===== src/rtl/pkt_tx_fsm.sv =====
// pkt_tx_fsm: packet transmitter with a payload FIFO.
// Frames each packet as a head beat (length), the payload words and a tail beat.
// Optional feature: define PKT_TX_CHECKSUM_EN to put the XOR checksum of the header
// and payload words on the tail beat. Without it, the tail beat carries 0.
// Handshake: a start request is accepted on a clock edge where start=1 and
// start_ready=1. Payload pushes are accepted on a clock edge where wr_en=1 and
// full=0. There is no downstream backpressure, so each valid beat is transferred
// in the cycle it is presented.
module pkt_tx_fsm #(
  parameter int DATA_W = 16,
  parameter int LEN_W  = 8,
  parameter int DEPTH  = 16
) (
  input  logic                     clk,
  input  logic                     reset,
  input  logic                     wr_en,
  input  logic [DATA_W-1:0]        wr_data,
  output logic                     full,
  output logic [$clog2(DEPTH):0]   count,
  output logic                     overflow,
  input  logic                     start,
  input  logic [LEN_W-1:0]         len,
  output logic                     start_ready,
  output logic                     valid,
  output logic                     head,
  output logic                     tail,
  output logic [DATA_W-1:0]        data,
  output logic [15:0]              state
);

  localparam int AW = $clog2(DEPTH);
  localparam logic [AW:0] DEPTH_C = (AW+1)'(DEPTH);

  typedef enum logic [15:0] {
    S_IDLE = 16'h0001,
    S_HEAD = 16'h0010,
    S_DATA = 16'h0100,
    S_TAIL = 16'h1000
  } state_t;

  state_t            state_q, state_d;
  logic [DATA_W-1:0] mem_q [DEPTH];
  logic [AW-1:0]     wr_ptr_q, rd_ptr_q;
  logic [AW:0]       count_q, count_d;
  logic              full_q, overflow_q;
  logic [LEN_W-1:0]  rem_q, rem_d;
  logic              valid_q, valid_d, head_q, head_d, tail_q, tail_d;
  logic [DATA_W-1:0] data_q, data_d;
  logic              push, pop, ready_w;
  logic [DATA_W-1:0] hdr_word, rd_word, tail_word;

  // A push is judged against the registered full flag, so a same-cycle pop
  // cannot make room for it.
  assign push     = wr_en & ~full_q;
  assign hdr_word = DATA_W'(len);
  assign rd_word  = mem_q[rd_ptr_q];
  assign ready_w  = (state_q == S_IDLE) || (state_q == S_TAIL);

`ifdef PKT_TX_CHECKSUM_EN
  logic [DATA_W-1:0] csum_q, csum_d;

  // Checksum: seeded with the header on acceptance, folds in each popped word.
  always_comb begin
    csum_d = csum_q;
    if (start && ready_w) csum_d = hdr_word;
    else if (pop)         csum_d = csum_q ^ rd_word;
  end

  // Checksum register.
  always_ff @(posedge clk) begin
    if (reset) csum_q <= '0;
    else       csum_q <= csum_d;
  end

  assign tail_word = csum_q;
`else
  assign tail_word = '0;
`endif

  // Next-state and next-beat logic. rem_q counts payload words still to be
  // popped. The pop for a data beat happens on the edge that presents that beat.
  always_comb begin
    state_d = state_q;
    rem_d   = rem_q;
    valid_d = 1'b0;
    head_d  = 1'b0;
    tail_d  = 1'b0;
    data_d  = data_q;
    pop     = 1'b0;
    case (state_q)
      S_IDLE, S_TAIL: begin
        if (start) begin
          state_d = S_HEAD;
          rem_d   = len;
          valid_d = 1'b1;
          head_d  = 1'b1;
          data_d  = hdr_word;
        end else begin
          state_d = S_IDLE;
        end
      end
      S_HEAD, S_DATA: begin
        if (rem_q == '0) begin
          state_d = S_TAIL;
          valid_d = 1'b1;
          tail_d  = 1'b1;
          data_d  = tail_word;
        end else begin
          state_d = S_DATA;
          // An empty FIFO leaves an underrun gap: valid stays low and data holds.
          if (count_q != '0) begin
            pop     = 1'b1;
            rem_d   = rem_q - LEN_W'(1);
            valid_d = 1'b1;
            data_d  = rd_word;
          end
        end
      end
      default: state_d = S_IDLE;
    endcase
  end

  // FIFO occupancy update.
  always_comb begin
    count_d = count_q;
    case ({push, pop})
      2'b10:   count_d = count_q + (AW+1)'(1);
      2'b01:   count_d = count_q - (AW+1)'(1);
      default: count_d = count_q;
    endcase
  end

  // State, beat outputs, FIFO pointers and flags. Reset also flushes the FIFO.
  always_ff @(posedge clk) begin
    if (reset) begin
      state_q    <= S_IDLE;
      rem_q      <= '0;
      valid_q    <= 1'b0;
      head_q     <= 1'b0;
      tail_q     <= 1'b0;
      data_q     <= '0;
      wr_ptr_q   <= '0;
      rd_ptr_q   <= '0;
      count_q    <= '0;
      full_q     <= 1'b0;
      overflow_q <= 1'b0;
    end else begin
      state_q  <= state_d;
      rem_q    <= rem_d;
      valid_q  <= valid_d;
      head_q   <= head_d;
      tail_q   <= tail_d;
      data_q   <= data_d;
      count_q  <= count_d;
      full_q   <= (count_d == DEPTH_C);
      if (push) wr_ptr_q <= wr_ptr_q + AW'(1);
      if (pop)  rd_ptr_q <= rd_ptr_q + AW'(1);
      if (wr_en && full_q) overflow_q <= 1'b1;
    end
  end

  // Payload storage; contents need no reset because the pointers do.
  always_ff @(posedge clk) begin
    if (push) mem_q[wr_ptr_q] <= wr_data;
  end

  assign full        = full_q;
  assign count       = count_q;
  assign overflow    = overflow_q;
  assign start_ready = ready_w;
  assign valid       = valid_q;
  assign head        = head_q;
  assign tail        = tail_q;
  assign data        = data_q;
  assign state       = state_q;

endmodule


===== config.mk =====
export PLATFORM = ihp-sg13g2
export DESIGN_NAME = pkt_tx_fsm
export DESIGN_NICKNAME = d
export VERILOG_FILES = /design/src/rtl/pkt_tx_fsm.sv
export SDC_FILE = /design/constraint.sdc
export NUM_CORES = 1
export LEC_CHECK = 0
export BUFFER_PORTS_ARGS = -buffer_cell sg13g2_buf_4
export CAP_MARGIN = 0
export CORE_UTILIZATION = 60
export CTS_CLUSTER_DIAMETER = 60
export DETAILED_ROUTE_END_ITERATION = 6
export GPL_ROUTABILITY_DRIVEN = 0
export HOLD_SLACK_MARGIN = 0.06
export PLACE_DENSITY = 0.85
export SETUP_SLACK_MARGIN = 0.1
export SLEW_MARGIN = 20
export SYNTH_ARGS = -nofsm -noshare
export SYNTH_HDL_FRONTEND = slang
export SYNTH_SLANG_ARGS = --single-unit

===== constraint.sdc =====
create_clock -name clk -period 2 [get_ports clk]
set_input_delay 0.1 -clock clk [delete_from_list [all_inputs] [get_ports clk]]
set_output_delay 0.1 -clock clk [all_outputs]
set_load 0.01 [all_outputs]

==> results of run 1 <==
## power by group through the flow
stage | Combinational (mW) | Clock (mW) | Sequential [mW]
2_1_floorplan | 0.896 | 0 | 9.27
3_3_place_gp | 1.06 | 0 | 9.34
3_5_place_dp | 1.08 | 0 | 9.36
4_1_cts | 1.13 | 5.86 | 9.30
5_1_grt | 1.24 | 6.06 | 9.34
6_report | 1.14 | 5.83 | 9.30
## registers in the layout, summed over array words and instances (netlist names), 4 cells and up, named ones only
register / cells
mem_q: 256
data: 16
rem_q: 8
count: 5
rd_ptr_q: 4
state: 4
wr_ptr_q: 4
## worst paths after layout
| path | from | end | slack, ns | depth (start not counted) |
|---|---|---|---|---|
| setup / recovery | full | mem_q[0][7] | 0.26 | 4 |
| hold / removal | start | valid | 0.11 | 5 |
| setup reg to reg | full | mem_q[0][7] | 0.26 | 4 |
| hold reg to reg | data[13] | data[13] | 0.28 | 2 |
## cells in the mapped netlist
cell | n | area [um^2]
nand3b_1 | 1 | 12.70
buf_16 | 1 | 45.36
buf_4 | 11 | 159.7
o21ai_1 | 15 | 136.1
nand3_1 | 40 | 362.9
nor3_1 | 6 | 54.43
nand2b_1 | 6 | 54.43
a21oi_1 | 14 | 127.0
buf_2 | 34 | 308.4
a22oi_1 | 17 | 184.4
nand2_2 | 1 | 10.89
and2_1 | 6 | 54.43
tielo | 1 | 7.258
a21o_1 | 2 | 25.40
or2_1 | 5 | 45.36
xnor2_1 | 9 | 130.6
nor4_2 | 4 | 87.09
tiehi | 1 | 7.258
a21oi_2 | 1 | 14.52
and4_1 | 2 | 29.03
mux2_1 | 296 | 5371
xor2_1 | 4 | 58.06
and3_1 | 2 | 25.40
and4_2 | 1 | 16.33
nand2_1 | 19 | 137.9
nor4_1 | 8 | 87.09
nor2b_1 | 4 | 36.29
mux4_1 | 64 | 2439
a221oi_1 | 2 | 29.03
inv_1 | 9 | 48.99
nand4_1 | 3 | 32.66
nor2_1 | 37 | 268.5
buf_8 | 15 | 353.8
buf_1 | 65 | 471.7
dfrbpq_1 | 306 | 14990
## stage by stage
step	area (um^2)	utilization	instances	power, mW
4_1_cts	32040	0.7517	1481	16.28
3_5_place_dp	29120	0.6834	1391	10.44
5_1_grt	32040	0.7517	1481	16.64
3_3_place_gp	29120	0.6834	1391	10.40
2_1_floorplan	28520	-	1328	10.16
6_report	32040	0.7517	1481	16.27
## cell type report
class	instances	area (um^2)	area share
multi-input cells	569	9830	0.3068
clock buffers	60	2482	0.07747
flip-flops and latches	306	14990	0.4679
tie cells	318	2308	0.07204
clock inverters	6	39.92	0.001246
inverters	9	48.99	0.001529
repair buffers	213	2339	0.07300
## cell families (layout without fill, tap and decap cells)
family | count (synthesis) | after routing
mux | 360 | 360
xor+xnor | 13 | 13
compound gates | 51 | 51
simple gates | 145 | 145
buf+inv | 135 | 288
flops | 306 | 306
other cells | 2 | 318
## worst max-delay path, delay by kind of cell (launching register included)
family                 cells  cell delay, ns
and+or+nand+nor            2            0.89
buffers and inverters      1            0.33
muxes                      1            0.19
DFF                        1            0.20
## timing repair
action | CTS | global route
hold buffers | 24 | 0
setup buffers | 0 | 0
hold endpoints to repair | 43 | 0
endpoints found under the setup margin | 0 | 0
## routing by layer
metal   share of wire  vias to the layer above  routed length (um)
Metal3           0.44                      132               19980
Metal1              -                     4576                   -
Metal5              0                        -                   0
Metal2           0.54                     3975               24770
Metal4          0.020                        0                 900
==> results by group, run 1 <==
Status
  – Outcome: completed

GRT
  – Top Usage Layer GRT: Metal2
  – First-pass GRT wire length: 69.26 mm
  – Metal4 GRT Util: 0.0006579
  – Vias in the first global route: 9,453
  – Initial antenna violation count: 0
  – Pin count of the biggest net entering global routing: 9
  – Grt Metal3 use: 0.1600
  – GRT Total Usage: 0.1009
  – Global route overflow: 0
  – GR Metal2 Demand/Resource: 0.2517

Route
  – Via Count: 8,683
  – DRC violations left: 0
  – Antenna violation net count after detailed routing: 0
  – Drt pass-1 iters: 4
  – Total wire length: 45.66 mm
  – Routed vias/inst: 5.863
  – DR iter-0 viols: 406
  – Routed wire length per instance: 30.83 um

STA
  – Final setup viols: 0
  – Achievable Freq: 0.5746 GHz
  – Period utilization: 0.8701
  – Number of hold violations in the final report: 0
  – WHS: 0.1110 ns
  – Skew final: 0.01320 ns
  – Min setup slack post-route: 0.2598 ns
  – Worst slew pin tran: 0.7569 ns
  – Relative slew margins: 0.6981
  – Crit path time final: 1.740 ns
  – Max-fanout violation count: 0
  – Setup TNS Final: 0 ns
  – Unrepaired setup endpoints after global routing: no
  – Max-slew violation count: 0

Synth
  – Largest family of logic cells by synthesized area: multiplexers
  – Synth Cell Area: 26,220 um^2
  – Yosys warns: 1
  – Complex-gate fraction of the synthesized area: 0.01970
  – Post-synthesis sequential element count: 306
  – Distinct cells, synth: 35
  – Area fraction in and, or, nand and nor cells after synthesis: 0.05016
  – Sequential fraction of the synthesis area: 0.5717
  – Xor/xnor cell area share of the yosys netlist: 0.007196
  – Mux cell area share after synthesis: 0.2978
  – Mapped Avg Cell Area: 25.91 um^2
  – Cells after synthesis: 1,012

Place
  – IO buf count: 58
  – Detail Placement HPWL: 32.81 mm
  – Dpl ws: 0.2386 ns

Finish
  – Most frequent cells in the layout: dfrbpq_1 (306), tiehi (306), mux2_1 (296)
  – Area delta synth->final: 22.18%
  – Diode count: 0
  – Filler cells: 1,563
  – Layout cell share with drive strength beyond 1: 0.1040
  – Nets: 1,495

Setup path
  – CP Max Fanout: 8
  – CP max-delay cell: nor4_1
  – Crit end category: register
  – Startpoint types: register
  – Worst Setup Path Type: reg -> reg
  – Crit path cell chain: nand2b_1 > nor4_1 > buf_2 > mux2_1
  – CP required: 2.19 ns
  – Crit-path max cell delay: 0.66 ns
  – Worst EP arrival: 1.93 ns

Floorplan
  – Io pins: 71
  – Starting Density: 0.6153
  – Die ar.: 59,570 um^2
  – Core area: 42,620 um^2
  – Die H: 244.1 um
  – Die Wd: 244.1 um
  – N_taps: 0
  – Core Rows: 54

Power and ir drop
  – Worst vdd ir: 3.422 mV
  – Switching Fraction: 0.1567
  – Logic pwr share: 0.070
  – P per Cell Area: 508.0 nW/um^2
  – Clock power frac: 0.358
  – P_leak: 923.5 nW
  – P_sw: 2.550 mW
  – Int Pwr: 13.72 mW
  – Sequential power share: 0.571

Clock network
  – Clock Latency Late Sink: 0.32 ns
  – PostCTS Resize Cnt: 0
  – Reg clk slew, reported paths: 0.03 ns
  – Htree depth: 3
  – CTS root buf: buf_8
  – Clock Sinks: 306
  – Total CTS buffers: 50
  – CTS tree: built
  – Clock Tree Buf Depth: 3

Flow run
  – Max Cap Viol: 0

Worst hold path
  – Hold crit path type: in -> reg
No activity file was read; power rests on OpenSTA's default activity.
==> run 2: changes to the inputs <==
Settings changed: CORE_UTILIZATION 60 to 50, PLACE_DENSITY 0.85 to 0.73.
Clock period 2 ns to 1.9 ns, I/O delays scaled along.
==> run 2 against run 1 <==
First-iteration DRC count decreased by 1.5%; global-route usage down 1.5 points; count of clock-buffer cells in the layout fell by 1; sequential share of layout area down 0.061 points; worst hold slack improved by 0.028 ns.
==> results by group, run 2 (synthesized netlist as in run 1, its figures left out) <==
Status
  – Outcome: completed

GRT
  – Vias in the first global route: 9,339
  – Global route overflow: 0
  – Pin count of the biggest net entering global routing: 9
  – First-pass GRT wire length: 69.39 mm
  – Initial antenna violation count: 0
  – GRT Total Usage: 0.08632

Setup path
  – Critical path depth: 8
  – Crit path cell chain: dlygate4sd3_1 > buf_4 > nor2b_1 > nand3_1 > buf_1 > nor2_1 > buf_1 > mux2_1
  – Startpoint types: input pin
  – CP most frequent cell: buf_1
  – Worst Setup Path Type: in -> reg
  – Setup crit end: mem_q[15][5]
  – CP Max Fanout: 5
  – CP startpoint: wr_en
  – Worst R2R End: rem_q[7]
  – Worst EP arrival: 1.80 ns
  – Reg-to-Reg Start: count[2]
  – Crit end category: register
  – Register-to-Register Setup Slack: 0.30 ns
  – Crit-path max cell delay: 0.35 ns
  – Top delay family on crit path: buffers and inverters
  – CP max-delay cell: dlygate4sd3_1
  – CP required: 2.09 ns
  – Reg2reg path depth: 6
  – Buf+Inv Stages, Crit Path: 4

Finish
  – Reg area: 14,990 um^2
  – Diode count: 0
  – Layout cell share with drive strength beyond 1: 0.1105
  – Area delta synth->final: 22.33%
  – Final Cell Area: 32,080 um^2
  – Filler cells: 2,384
  – Nets: 1,502
  – Most frequent cells in the layout: dfrbpq_1 (306), tiehi (306), mux2_1 (296)
  – Max FFs per register: 256
  – Area of the multi-input gates: 9830 um^2
  – Largest Register: mem_q

STA
  – Final setup viols: 0
  – Crit path time final: 1.603 ns
  – Period utilization: 0.8439
  – Setup TNS Final: 0 ns
  – Relative slew margins: 0.8440
  – Max-fanout violation count: 0
  – Unrepaired setup endpoints after global routing: no
  – Number of hold violations in the final report: 0
  – Achievable Freq: 0.6237 GHz
  – Skew final: 0.01004 ns
  – Max-slew violation count: 0
  – Worst slew pin tran: 0.3911 ns

Clock network
  – Total CTS buffers: 52
  – CTS tree: built
  – CTS root buf: buf_8
  – Reg clk slew, reported paths: 0.03 ns
  – Clock Sinks: 306
  – Clock Latency Late Sink: 0.32 ns
  – Clock Tree Buf Depth: 3
  – Htree depth: 3

Route
  – Via Count: 8,606
  – Total wire length: 45.70 mm
  – Drt pass-1 iters: 4
  – Routed vias/inst: 5.764
  – DR iter-0 viols: 400
  – Routed wire length per instance: 30.61 um
  – DRC violations left: 0
  – Antenna violation net count after detailed routing: 0

Flow run
  – Max Cap Viol: 0

Floorplan
  – Die Wd: 264.0 um
  – Die ar.: 69,700 um^2
  – Starting Density: 0.5061
  – Core area: 51,820 um^2
  – Die H: 264.0 um
  – Io pins: 71
  – N_taps: 0
  – Core Rows: 60

Place
  – Detail Placement HPWL: 33.14 mm
  – DP Area: 29,140 um^2
  – IO buf count: 58

Power and ir drop
  – P_leak: 1473 nW
  – P per Cell Area: 533.3 nW/um^2
  – Worst vdd ir: 6.501 mV

Worst hold path
  – Hold crit path type: in -> reg
  – Hold Path Depth: 3
==> run 2: cell type report <==
cell class	instances	share of cell area
Clock buffer	59	0.07596
Clock inverter	14	0.003393
Inverter	9	0.001527
Multi-Input combinational cell	569	0.3064
Sequential cell	306	0.4673
Tie cell	318	0.07194
Timing Repair Buffer	218	0.07347
==> run 2: where the power goes <==
group          switching, mW  internal (mW)
Clock                   2.02           4.11
Sequential             0.233           9.55
Combinational          0.452          0.736
Total                   2.71           14.4
==> run 2: metrics by stage <==
stage,setup WS [ns],cells,util,total power [mW],hold slack (ns)
4_1_cts,0.1844,1491,0.6188,17.15,0.1135
3_3_place_gp,0.2155,1395,0.5624,10.95,0.2768
3_5_place_dp,0.1971,1395,0.5624,10.99,0.2751
6_report,0.2966,1493,0.6191,17.11,0.1388
5_1_grt,0.1564,1493,0.6191,17.55,0.1161
2_1_floorplan,0.6942,1328,-,10.70,0.2008
==> run 2: worst min-delay path by stage <==
stage | slack, ns | endpoint | from
final | 0.14 | mem_q[9][2] | wr_data[2]
after global routing | 0.12 | mem_q[11][8] | wr_data[8]
after CTS | 0.11 | mem_q[11][8] | wr_data[8]
after detailed placement | 0.28 | rem_q[7] | reset
after global placement | 0.28 | overflow | overflow
after floorplan | 0.20 | rem_q[7] | len[7]
==> run 2: routing by layer <==
metal	wire length, um	up-vias	global-route usage	share of wire
Metal5	0	-	0	0
Metal4	552	0	0	0.012
Metal1	-	4587	-	-
Metal3	21030	104	0.1429	0.46
Metal2	24120	3915	0.2084	0.53
==> run 2: timing repair <==
item / CTS / global route
endpoints found under the setup margin: 0 / 8
hold buffers: 23 / 0
setup buffers: 0 / 2
resized for setup: 0 / 1
endpoints found under the hold margin: 47 / 0
==> run 2: worst min-delay path, delay by kind of cell <==
kind	cells	cell delay (ns)
multiplexers	1	0.14
buffers and inverters	2	0.19
==> run 3: changes to the inputs <==
Clock period 1.9 ns to 1.6 ns, I/O delays scaled along.
==> run 3 against run 2 <==
Via count rose by 1.4%; critical path depth fell by 2; power rose by 18%; highest routed layer unchanged; largest cell class unchanged; sequential share of layout area fell by 0.56 points.
==> results by group, run 3 (synthesized netlist as in run 1, its figures left out) <==
Place
  – IO buf count: 58
  – DP Area: 29,520 um^2
  – Detail Placement HPWL: 33.57 mm

Status
  – Outcome: completed

STA
  – Worst slew pin tran: 0.4610 ns
  – Max-fanout violation count: 0
  – Achievable Freq: 0.6969 GHz
  – Final setup viols: 0
  – Period utilization: 0.8968
  – Unrepaired setup endpoints after global routing: yes
  – Skew final: 0.01063 ns
  – Relative slew margins: 0.8161
  – Max-slew violation count: 0
  – Setup TNS Final: 0 ns
  – Crit path time final: 1.435 ns
  – Number of hold violations in the final report: 0

Floorplan
  – Starting Density: 0.5061
  – Die Wd: 264.0 um
  – Io pins: 71
  – Die ar.: 69,700 um^2
  – Core Rows: 60
  – Core area: 51,820 um^2
  – N_taps: 0
  – Die H: 264.0 um

Setup path
  – Reg2reg path depth: 6
  – Crit end category: register
  – CP max-delay cell: dfrbpq_1
  – CP Max Fanout: 8
  – CP required: 1.80 ns
  – Top delay family on crit path: multiplexers
  – Crit path cell chain: buf_8 > buf_2 > mux4_1 > mux2_1 > a22oi_1 > nand3_1
  – Startpoint types: register
  – Buf+Inv Stages, Crit Path: 2
  – Worst EP arrival: 1.63 ns
  – Crit-path max cell delay: 0.29 ns
  – Register-to-Register Setup Slack: 0.17 ns
  – Worst R2R End: data[3]
  – Worst Setup Path Type: reg -> reg

GRT
  – Vias in the first global route: 9,509
  – First-pass GRT wire length: 69.23 mm
  – GRT Total Usage: 0.08590
  – Initial antenna violation count: 0
  – Pin count of the biggest net entering global routing: 9
  – Global route overflow: 0

Route
  – Via Count: 8,723
  – DRC violations left: 0
  – Routed vias/inst: 5.804
  – Drt pass-1 iters: 4
  – Routed wire length per instance: 30.23 um
  – Wire length on Metal3: 20.97 mm
  – Antenna violation net count after detailed routing: 0
  – WL Metal2: 23.64 mm
  – Total wire length: 45.43 mm
  – Metal4 WL: 825 um
  – DR iter-0 viols: 326

Finish
  – Most frequent cells in the layout: tiehi (306), dfrbpq_1 (303), mux2_1 (296)
  – Layout cell share with drive strength beyond 1: 0.1311
  – Diode count: 0
  – Area delta synth->final: 23.86%
  – Final Cell Area: 32,480 um^2
  – Largest Register: mem_q
  – Commonest non-fill, non-tap cell in the layout: tiehi
  – Nets: 1,513
  – Max FFs per register: 256

Clock network
  – CTS tree: built
  – Clock Tree Buf Depth: 3
  – CTS root buf: buf_8
  – Clock Latency Late Sink: 0.33 ns
  – Htree depth: 3
  – Clock Sinks: 306
  – Total CTS buffers: 50
  – Reg clk slew, reported paths: 0.03 ns

Worst hold path
  – Hold Path Depth: 3
  – Hold crit path type: in -> reg
  – Hold_sp: wr_data[2]
  – Hold path endpoint: mem_q[9][2]

Power and ir drop
  – P_leak: 1463 nW
  – Total power: 20.27 mW
  – P per Cell Area: 624.1 nW/um^2
  – Worst vdd ir: 10.70 mV

Flow run
  – Max Cap Viol: 0
==> run 3: cell types whose count changed in the layout (fill, tap and decap cells not counted), sizes merged <==
cell and change:
buf +16, inv -3, dlygate4sd3 -3
==> run 3: tightest hold or removal path: stages <==
cell    delay [ns]
buf_4         0.06
buf_1         0.13
mux2_1        0.14
==> run 3: final cells by class <==
type	instances	area [um^2]
Sequential cell	306	15000
Inverter	9	48.99
Timing Repair Buffer	231	2772
Clock inverter	11	68.95
Clock buffer	59	2437
Fill cell	2341	19340
Multi-Input combinational cell	569	9850
Tie cell	318	2308
==> run 3: worst max path at each step <==
stage                  start             to  slack [ns]  cells after the start
finish              register        data[3]        0.17                      6
global route            full  mem_q[10][12]        0.08                      6
CTS                 count[3]        data[3]        0.12                      6
detailed placement  state[8]        data[3]        0.06                      6
global placement    count[3]        data[2]        0.07                      6
floorplan           register        data[0]        0.39                      6
==> run 3: per-stage QoR <==
stage,util,worst slack [ns],hold WS (ns),std cells
after CTS,0.6248,0.1234,0.08520,1496
after global placement,0.5697,0.07086,0.2259,1403
final,0.6268,0.1652,0.1128,1503
after floorplan,-,0.3942,0.1858,1328
after detailed placement,0.5697,0.06393,0.2324,1403
after global routing,0.6268,0.07797,0.09326,1503
==> run 3: where the power goes <==
part	switching, mW	total [mW]	internal, mW
registers	0.267	11.6	11.3
clock network	2.36	7.22	4.86
logic	0.549	1.45	0.895
==> run 3: timing repair <==
item,in CTS,in global routing
gates cloned,0,0
pin swaps,2,5
hold buffers,20,0
setup endpoints to repair,15,69
endpoints found under the hold margin,37,0
setup buffers,3,7
resized for setup,1,11
==> run 3: layer usage <==
layer	share of wire	track usage	vias to the layer above
Metal4	0.018	0.0001239	0
Metal5	0	0	-
Metal2	0.52	0.2078	3986
Metal1	-	-	4612
Metal3	0.46	0.1418	125
